### src/rtl/vga_pkg.sv
// Shared VGA types and 640x480@60 timing constants for the scan driver.
package vga_pkg;

    localparam int unsigned VGA_H_ACTIVE = 640;
    localparam int unsigned VGA_H_FP     = 16;
    localparam int unsigned VGA_H_SYNC   = 96;
    localparam int unsigned VGA_H_BP     = 48;
    localparam int unsigned VGA_V_ACTIVE = 480;
    localparam int unsigned VGA_V_FP     = 10;
    localparam int unsigned VGA_V_SYNC   = 2;
    localparam int unsigned VGA_V_BP     = 33;

    localparam int unsigned COORD_W = 11;

    typedef struct packed {
        logic [7:0] r;
        logic [7:0] g;
        logic [7:0] b;
    } rgb_t;

    typedef struct packed {
        logic hs;
        logic vs;
        logic active;
        logic fs;
        logic ls;
    } vga_status_t;

    // Tuple used to pre-fill the delay line: blanked, no sync, no pulses.
    localparam vga_status_t STATUS_BLANK = '{hs: 1'b0, vs: 1'b0, active: 1'b0, fs: 1'b0, ls: 1'b0};

    // Half-open window test lo <= c < hi on a raw counter value.
    function automatic logic in_window(input logic [COORD_W-1:0] c,
                                       input logic [COORD_W-1:0] lo,
                                       input logic [COORD_W-1:0] hi);
        return (c >= lo) && (c < hi);
    endfunction

endpackage

### src/rtl/vga_delay_line.sv
// Enable-gated shift register with asynchronous clear to a supplied value.
module vga_delay_line #(
    parameter int unsigned DEPTH = 1,
    parameter int unsigned WIDTH = 1
) (
    input  logic             i_clk,
    input  logic             i_rst_n,
    input  logic             i_en,
    input  logic [WIDTH-1:0] i_rst_val,
    input  logic [WIDTH-1:0] i_d,
    output logic [WIDTH-1:0] o_q
);

    // Stage 0 occupies the low WIDTH bits; the oldest entry sits at the top.
    logic [DEPTH*WIDTH-1:0] chain_reg;
    logic [DEPTH*WIDTH-1:0] chain_next;

    generate
        if (DEPTH == 1) begin : g_single
            assign chain_next = i_d;
        end else begin : g_multi
            assign chain_next = {chain_reg[(DEPTH-1)*WIDTH-1:0], i_d};
        end
    endgenerate

    // Shift one entry per enabled tick; clear every stage to the reset tuple.
    always_ff @(posedge i_clk or negedge i_rst_n) begin
        if (!i_rst_n) begin
            chain_reg <= {DEPTH{i_rst_val}};
        end else if (i_en) begin
            chain_reg <= chain_next;
        end
    end

    assign o_q = chain_reg[DEPTH*WIDTH-1 -: WIDTH];

endmodule

### src/rtl/vga_scan_driver.sv
// VGA pixel-timing source: issues scan coordinates to the renderer chain and
// re-aligns the returned RGB with HS/VS/BLANK after a fixed pipeline delay.
module vga_scan_driver
    import vga_pkg::*;
#(
    parameter int unsigned H_ACTIVE   = VGA_H_ACTIVE,
    parameter int unsigned H_FP       = VGA_H_FP,
    parameter int unsigned H_SYNC     = VGA_H_SYNC,
    parameter int unsigned H_BP       = VGA_H_BP,
    parameter int unsigned V_ACTIVE   = VGA_V_ACTIVE,
    parameter int unsigned V_FP       = VGA_V_FP,
    parameter int unsigned V_SYNC     = VGA_V_SYNC,
    parameter int unsigned V_BP       = VGA_V_BP,
    parameter bit          HS_POL     = 1'b0,
    parameter bit          VS_POL     = 1'b0,
    parameter int unsigned PIPE_DELAY = 1
) (
    input  logic        i_clk,
    input  logic        i_rst_n,
    input  logic        i_pix_en,
    input  logic [7:0]  i_VGA_R,
    input  logic [7:0]  i_VGA_G,
    input  logic [7:0]  i_VGA_B,
    output logic [10:0] o_VGA_X,
    output logic [10:0] o_VGA_Y,
    output logic        o_req_active,
    output logic [7:0]  o_VGA_R,
    output logic [7:0]  o_VGA_G,
    output logic [7:0]  o_VGA_B,
    output logic        o_VGA_HS,
    output logic        o_VGA_VS,
    output logic        o_VGA_BLANK_N,
    output logic        o_VGA_SYNC_N,
    output logic        o_frame_start,
    output logic        o_line_start
);

    localparam int unsigned H_TOTAL  = H_ACTIVE + H_FP + H_SYNC + H_BP;
    localparam int unsigned V_TOTAL  = V_ACTIVE + V_FP + V_SYNC + V_BP;
    localparam int unsigned STATUS_W = $bits(vga_status_t);

    localparam logic [10:0] H_LAST   = 11'(H_TOTAL - 1);
    localparam logic [10:0] V_LAST   = 11'(V_TOTAL - 1);
    localparam logic [10:0] H_ACT    = 11'(H_ACTIVE);
    localparam logic [10:0] V_ACT    = 11'(V_ACTIVE);
    localparam logic [10:0] HS_START = 11'(H_ACTIVE + H_FP);
    localparam logic [10:0] HS_END   = 11'(H_ACTIVE + H_FP + H_SYNC);
    localparam logic [10:0] VS_START = 11'(V_ACTIVE + V_FP);
    localparam logic [10:0] VS_END   = 11'(V_ACTIVE + V_FP + V_SYNC);

    // The counters themselves are the registered request coordinate.
    logic [10:0] h_reg, v_reg;
    logic [10:0] h_next, v_next;
    logic        req_active_reg;

    rgb_t                in_rgb;
    rgb_t                rgb_reg;
    logic                blank_n_reg, hs_reg, vs_reg;
    logic                frame_start_reg, line_start_reg;
    vga_status_t         st_now;
    vga_status_t         st_d;
    logic [STATUS_W-1:0] st_d_bits;

    assign in_rgb = '{r: i_VGA_R, g: i_VGA_G, b: i_VGA_B};

    // Next raster position: h wraps at line end, v advances on h wrap.
    always_comb begin
        h_next = (h_reg == H_LAST) ? 11'd0 : h_reg + 11'd1;
        v_next = v_reg;
        if (h_reg == H_LAST) begin
            v_next = (v_reg == V_LAST) ? 11'd0 : v_reg + 11'd1;
        end
    end

    // Request timeline: advance the scan position once per pixel tick.
    always_ff @(posedge i_clk or negedge i_rst_n) begin
        if (!i_rst_n) begin
            h_reg          <= 11'd0;
            v_reg          <= 11'd0;
            req_active_reg <= 1'b1;
        end else if (i_pix_en) begin
            h_reg          <= h_next;
            v_reg          <= v_next;
            req_active_reg <= (h_next < H_ACT) && (v_next < V_ACT);
        end
    end

    // Status of the coordinate currently presented to the renderers.
    always_comb begin
        st_now        = STATUS_BLANK;
        st_now.hs     = in_window(h_reg, HS_START, HS_END);
        st_now.vs     = in_window(v_reg, VS_START, VS_END);
        st_now.active = req_active_reg;
        st_now.fs     = (h_reg == 11'd0) && (v_reg == 11'd0);
        st_now.ls     = (h_reg == 11'd0) && (v_reg < V_ACT);
    end

    // The output register is the last stage of the pipeline, so only
    // PIPE_DELAY-1 extra stages sit between the request and the output.
    generate
        if (PIPE_DELAY > 1) begin : g_delay
            vga_delay_line #(
                .DEPTH (PIPE_DELAY - 1),
                .WIDTH (STATUS_W)
            ) u_status_dly (
                .i_clk     (i_clk),
                .i_rst_n   (i_rst_n),
                .i_en      (i_pix_en),
                .i_rst_val (STATUS_BLANK),
                .i_d       (st_now),
                .o_q       (st_d_bits)
            );
        end else begin : g_no_delay
            assign st_d_bits = st_now;
        end
    endgenerate

    assign st_d = st_d_bits;

    // Output stage: sample RGB with the matching delayed status; pulses last one clock.
    always_ff @(posedge i_clk or negedge i_rst_n) begin
        if (!i_rst_n) begin
            rgb_reg         <= '0;
            blank_n_reg     <= 1'b0;
            hs_reg          <= !HS_POL;
            vs_reg          <= !VS_POL;
            frame_start_reg <= 1'b0;
            line_start_reg  <= 1'b0;
        end else begin
            frame_start_reg <= 1'b0;
            line_start_reg  <= 1'b0;
            if (i_pix_en) begin
                rgb_reg         <= st_d.active ? in_rgb : '0;
                blank_n_reg     <= st_d.active;
                hs_reg          <= st_d.hs ? HS_POL : !HS_POL;
                vs_reg          <= st_d.vs ? VS_POL : !VS_POL;
                frame_start_reg <= st_d.fs;
                line_start_reg  <= st_d.ls;
            end
        end
    end

    assign o_VGA_X       = h_reg;
    assign o_VGA_Y       = v_reg;
    assign o_req_active  = req_active_reg;
    assign o_VGA_R       = rgb_reg.r;
    assign o_VGA_G       = rgb_reg.g;
    assign o_VGA_B       = rgb_reg.b;
    assign o_VGA_HS      = hs_reg;
    assign o_VGA_VS      = vs_reg;
    assign o_VGA_BLANK_N = blank_n_reg;
    assign o_VGA_SYNC_N  = 1'b0;
    assign o_frame_start = frame_start_reg;
    assign o_line_start  = line_start_reg;

endmodule

### config.mk
export PLATFORM = ihp-sg13g2
export DESIGN_NAME = vga_scan_driver
export DESIGN_NICKNAME = d
export VERILOG_FILES = /design/src/rtl/vga_pkg.sv /design/src/rtl/vga_delay_line.sv /design/src/rtl/vga_scan_driver.sv
export SDC_FILE = /design/constraint.sdc
export NUM_CORES = 1
export LEC_CHECK = 0
export BUFFER_PORTS_ARGS = -buffer_cell sg13g2_buf_2
export CELL_PAD_IN_SITES_DETAIL_PLACEMENT = 1
export CELL_PAD_IN_SITES_GLOBAL_PLACEMENT = 1
export CORE_ASPECT_RATIO = 1.75
export CORE_UTILIZATION = 41
export DETAILED_ROUTE_END_ITERATION = 8
export GPL_TIMING_DRIVEN = 1
export PLACE_DENSITY_LB_ADDON = 0.1
export SYNTH_ARGS = -nofsm -noshare
export SYNTH_HDL_FRONTEND = slang
export SYNTH_SLANG_ARGS = --single-unit
### constraint.sdc
create_clock -name i_clk -period 1.6 [get_ports i_clk]
set_clock_uncertainty 0.15 [all_clocks]
set_input_delay 0.24 -clock i_clk [delete_from_list [all_inputs] [get_ports i_clk]]
set_output_delay 0.24 -clock i_clk [all_outputs]
set_load 0.02 [all_outputs]
==> flow_summary.json, run 1 <==
{
  "detail-route-antenna-nets": 0,
  "layout_common_cells": "83 x buf_2, 52 x dfrbpq_1, 35 x buf_1",
  "ys_seq_area_share_pct": 57.7,
  "die_x_um": 113,
  "finalCriticalPeriod_ps": 1460,
  "timing.critical_path.slowest_stage_cell": "and4_1",
  "max_freq_mhz": 687,
  "numClockSinks": 52,
  "holdPathStages": 3,
  "area_growth_pct": 23.9,
  "final_area_um2": 5470,
  "nets": 372,
  "grt_pass1_wl_um": 15100,
  "hold_viol": 0,
  "overflow": 0,
  "grt_pass1_vias": 2231,
  "drive_gt1_share_pct": 27.4,
  "cp_max_fo": 6,
  "relSlewSlack_pct": 90.5,
  "worst_pin_slew_ps": 238,
  "core_um2": 10300,
  "die-area_um2": 19600,
  "cts_root_buf": "buf_4",
  "final_max_slew_viol_count": 0,
  "setup_viol": 0,
  "floorplan.initialDensity_pct": 42.9,
  "hp-class": "primary input to register",
  "drv_cap": 0,
  "clk_latency_ps": 230,
  "clk_pin_slew_ps": 50,
  "postSynthAreaPerCell_um2": 19.4,
  "hpwl_um": 7830,
  "min_from": "i_VGA_R[7]",
  "arrival_ps": 1420,
  "path_cells": "and4_1 > nand4_1 > buf_2 > nor2_2 > nand4_1 > xnor2_1",
  "vias": 2079,
  "rrSetupSlack_ps": 140,
  "r2r-start": "o_VGA_X[1]",
  "path_common_cell": "nand4_1",
  "critPathMaxStageDelay_ps": 260,
  "synth_top_area_cell": "dfrbpq_1",
  "place.gp.congestion": 0.476,
  "ir_drop_mv": 4.53,
  "status": "complete, no violations",
  "fanout_violations": 0,
  "synth_ff_type": "dfrbpq_1",
  "netlist_instances": 228,
  "synth_nets": 255,
  "timing.setup.tns_ps": 0,
  "grt_max_degree": 9,
  "avgViaCountPerCell": 5.99,
  "synthTopCellsByArea": "dfrbpq_1 58%, and3_1 8.0%, a21o_1 7.5%",
  "grt_antenna_before_repair": 0,
  "drt_iter0_drc": 131,
  "n_antenna_cell": 0,
  "route.detailed.drc": 0,
  "cts_buffers": 9,
  "r2r_cells": 6,
  "dp.cells": 330,
  "firstDrtPassIters": 4,
  "timing.final.crit_share_pct": 91.0,
  "ys_warn_count": 1,
  "io_pins": 80,
  "p_leak_nw": 295,
  "rsz0062_at_grt": "false",
  "worstSetupEndpointType": "register",
  "die_h_um": 172,
  "io_buffers": 78,
  "place_area_um2": 5290,
  "yosysTopAreaCellShare_pct": 57.7,
  "layout_commonest_cell": "buf_2",
  "row_count": 35,
  "worstSetupStartpointType": "register",
  "drt-total-wl_um": 9740,
  "synth_area_um2": 4420,
  "stdcell_count": 347,
  "cts_tree": "built",
  "track_usage_pct": 7.02,
  "yosysUniqueCellTypes": 28,
  "cp.required_ps": 1570,
  "critPathKind": "register to register",
  "power_per_cell_area_nw_per_um2": 538,
  "clk_path_buf_depth": 2,
  "hold_end": "o_VGA_R[7]",
  "reg2reg_to": "o_VGA_Y[8]",
  "taps": 0,
  "synth_seq_cells": 52,
  "wire_per_inst_um": 28.1,
  "cts_max_level": 3
}
==> registers in the layout, summed over array words and instances, names as in the netlist <==
name           cells
o_VGA_R            8
o_line_start       1
o_VGA_Y           11
o_VGA_B            8
o_VGA_G            8
o_VGA_VS           1
o_VGA_BLANK_N      1
o_req_active       1
o_frame_start      1
o_VGA_X           11
o_VGA_HS           1
==> cells in the mapped netlist (all sizes together), types with 3 or more instances <==
library cell,n
a22oi,4
a21oi,4
and3,28
inv,10
nand2b,4
nor2,9
nand2,13
o21ai,11
a21o,26
nor4,5
buf,12
nand3,9
dfrbpq,52
xnor2,12
nand4,9
and4,3
nor3,6
xor2,3
==> what timing repair did <==
| action | 4_1_cts | 5_1_grt |
|---|---|---|
| setup endpoints to repair | 0 | 2 |
| setup buffers | 0 | 4 |
| resized for setup | 0 | 0 |
| hold buffers | 0 | 0 |
==> per-layer routing <==
metal,GRT usage (%),wire length [µm],vias to the layer above
Metal1,-,-,1083
Metal2,19.9,5730,965
Metal3,9.36,3830,31
Metal4,0,184,0
Metal5,0,0,-
==> per-stage QoR <==
| step | hold slack, ps | util [%] | power, mW | worst slack [ps] |
|---|---|---|---|---|
| finish | 39.8 | 53.2 | 2.94 | 143 |
| global placement | 142 | 51.4 | 2.47 | 121 |
| floorplan | 175 | - | 2.26 | 115 |
| detailed placement | 147 | 51.4 | 2.48 | 119 |
| CTS | 30.6 | 52.9 | 2.97 | 97.8 |
| global route | 27.6 | 53.2 | 3.07 | 34.7 |
==> critical path: cells and delay by family, from the launching register on <==
kind                   cells  cell delay (ps)
AND/OR/NAND/NOR            4              700
flip-flops                 1              250
buffers and inverters      1              120
XOR/XNOR                   1              120
==> how the worst max path moves through the flow <==
stage | from | end | slack [ps] | depth (start not counted)
after detailed placement | o_VGA_Y[5] | o_req_active | 120 | 6
after CTS | o_VGA_Y[5] | o_req_active | 100 | 6
after global routing | o_VGA_Y[5] | o_req_active | 30 | 6
after global placement | o_VGA_Y[5] | o_req_active | 120 | 6
final | o_VGA_X[1] | o_VGA_Y[8] | 140 | 6
after floorplan | o_VGA_X[1] | o_VGA_Y[2] | 110 | 8
==> report_power, final <==
group / total (mW) / internal (mW) / switching [mW]
logic: 0.447 / 0.192 / 0.255
registers: 2.00 / 1.93 / 0.0691
clock network: 0.500 / 0.215 / 0.285
total: 2.94 / 2.34 / 0.609
==> area by class of cell <==
cell class                      instances  area, µm²
Clock buffer                            9        131
Timing Repair Buffer                  118       1010
Clock inverter                          4       21.8
Sequential cell                        52       2550
Fill cell                             710       4820
Tie cell                                1       7.26
Multi-Input combinational cell        153       1700
Inverter                               10       54.4
==> cells by family after synthesis <==
family	count (synthesis)	share of synthesized area [%]
simple gates	93	22.1
flops	52	57.7
compound gates	45	11.5
buf+inv	22	3.61
xor+xnor	15	4.93
other cells	1	0.164
Power figures use the tool's default switching activity.
==> inputs of run 2 (changes only) <==
--- a/config.mk
+++ b/config.mk
@@ -6,13 +6,11 @@
 export NUM_CORES = 1
 export LEC_CHECK = 0
 export BUFFER_PORTS_ARGS = -buffer_cell sg13g2_buf_2
-export CELL_PAD_IN_SITES_DETAIL_PLACEMENT = 1
-export CELL_PAD_IN_SITES_GLOBAL_PLACEMENT = 1
 export CORE_ASPECT_RATIO = 1.75
-export CORE_UTILIZATION = 41
+export CORE_UTILIZATION = 52
 export DETAILED_ROUTE_END_ITERATION = 8
 export GPL_TIMING_DRIVEN = 1
-export PLACE_DENSITY_LB_ADDON = 0.1
+export PLACE_DENSITY = 0.82
 export SYNTH_ARGS = -nofsm -noshare
 export SYNTH_HDL_FRONTEND = slang
 export SYNTH_SLANG_ARGS = --single-unit
==> run 2 against run 1 <==
Net effect:
- register-to-register slack barely moved
- largest power group unchanged
- clock power is 3% lower
- critical path depth rose by 1
- largest cell class unchanged
- utilization up 14 points
- combinational power rose by 4.9%
- non-clock buffer count fell by 3
- power decreased by 0.29%
- critical path type unchanged
- first-iteration DRC count unchanged
- fmax rose by 0.38%
- global-route usage grew 0.84 points
==> flow_summary.json, run 2 (synthesis gave the netlist of run 1 again) <==
{
  "final_area_um2": 5450,
  "core_um2": 8100,
  "drt-total-wl_um": 8900,
  "track_usage_pct": 7.86,
  "grt_pass1_vias": 2064,
  "r2r_cells": 7,
  "relSlewSlack_pct": 91.0,
  "cts_buffers": 9,
  "timing.critical_path.slowest_stage_cell": "or4_1",
  "die-area_um2": 16400,
  "fanout_violations": 0,
  "r2r-start": "o_VGA_X[10]",
  "worstSetupEndpointType": "register",
  "cp_max_fo": 4,
  "highest_layer": "Metal4",
  "cp.depth": 7,
  "grt_max_degree": 9,
  "clk_latency_ps": 230,
  "timing.setup.tns_ps": 0,
  "place.gp.congestion": 0.483,
  "cp.required_ps": 1560,
  "io_buffers": 78,
  "detail-route-antenna-nets": 0,
  "setup_viol": 0,
  "holdPathStages": 3,
  "overflow": 0,
  "rsz0062_at_grt": "false",
  "die_h_um": 157,
  "io_pins": 80,
  "die_x_um": 105,
  "metal3_length_um": 3350,
  "finalCriticalPeriod_ps": 1450,
  "crit_family": "simple AND/OR/NAND/NOR gates",
  "post-place-ws_ps": 150,
  "floorplan.initialDensity_pct": 54.5,
  "layout_common_cells": "80 x buf_2, 52 x dfrbpq_1, 35 x buf_1",
  "area_growth_pct": 23.2,
  "hold_buffers": 0,
  "stdcell_count": 344,
  "row_count": 31,
  "n_antenna_cell": 0,
  "hold_end": "o_VGA_R[7]",
  "power_per_cell_area_nw_per_um2": 539,
  "hold_viol": 0,
  "critPathKind": "register to register",
  "numClockSinks": 52,
  "drt_iter0_drc": 131,
  "cts_tree": "built",
  "wire_per_inst_um": 25.9,
  "cp_num_buf_inv": 1,
  "wl_metal4_um": 231,
  "hp-class": "primary input to register",
  "critPathMaxStageDelay_ps": 220,
  "min_from": "i_VGA_R[7]",
  "drive_gt1_share_pct": 26.7,
  "drv_cap": 0,
  "cts_resized": 0,
  "arrival_ps": 1410,
  "path_cells": "nand2b_1 > nor4_2 > buf_1 > nand3_1 > or4_1 > and3_1 > a22oi_1",
  "place_area_um2": 5290,
  "post-route-util_pct": 67.2,
  "hpwl_um": 7290,
  "dp.cells": 330,
  "wl_metal2_um": 5320,
  "cts_max_level": 3,
  "max_freq_mhz": 689,
  "vias": 2053,
  "nets": 369,
  "timing.final.crit_share_pct": 90.7,
  "ir_drop_mv": 4.05,
  "route.detailed.drc": 0,
  "grt_pass1_wl_um": 13900,
  "clk_pin_slew_ps": 50,
  "clk_path_buf_depth": 2,
  "cts_root_buf": "buf_4",
  "rrSetupSlack_ps": 150,
  "fill_cells": 399,
  "p_leak_nw": 196,
  "avgViaCountPerCell": 5.97,
  "firstDrtPassIters": 4,
  "layout_commonest_cell": "buf_2",
  "final_max_slew_viol_count": 0,
  "taps": 0,
  "status": "complete, no violations",
  "grt_antenna_before_repair": 0,
  "worst_pin_slew_ps": 227,
  "fin_ws_ps": 149,
  "worstSetupStartpointType": "register",
  "post-cts-setup-buffers": 0,
  "reg2reg_to": "o_req_active"
}
run 2: layout make-up:
cell class	instances	area (µm²)	area share, %
Sequential cell	52	2550	46.8
Multi-Input combinational cell	153	1700	31.3
Clock inverter	4	21.8	0.400
Inverter	10	54.4	1.00
Tie cell	1	7.26	0.133
Timing Repair Buffer	115	980	18.0
Clock buffer	9	131	2.40
run 2: metal layers:
layer   vias to the layer above  track usage (%)
Metal5                        -                0
Metal1                     1079                -
Metal2                      937             23.1
Metal4                        0                0
Metal3                       37             10.0
run 2: worst reg2reg max path: cells and delay by family (launching register included):
kind | cells | stage delay (ps)
buf+inv | 1 | 140
simple gates | 5 | 790
flops | 1 | 180
compound gates | 1 | 60
run 2: worst max path at each step:
| stage | from | to | slack, ps |
|---|---|---|---|
| CTS | o_VGA_X[7] | o_req_active | 140 |
| global placement | o_VGA_X[7] | o_VGA_Y[8] | 170 |
| detailed placement | o_VGA_X[7] | o_VGA_Y[8] | 150 |
| floorplan | o_VGA_X[1] | o_VGA_Y[2] | 110 |
| global route | o_VGA_X[2] | o_VGA_Y[8] | 10 |
| finish | o_VGA_X[10] | o_req_active | 150 |
run 2: where the power goes:
group,internal (mW),total [mW],switching (mW)
logic,0.197,0.469,0.272
registers,1.93,1.98,0.0536
clock network,0.215,0.484,0.269
run 2: metrics by stage:
stage,total power [mW],hold slack [ps]
floorplan,2.26,175
global placement,2.47,143
detailed placement,2.48,156
CTS,2.95,24.0
global route,3.05,18.8
finish,2.94,38.2
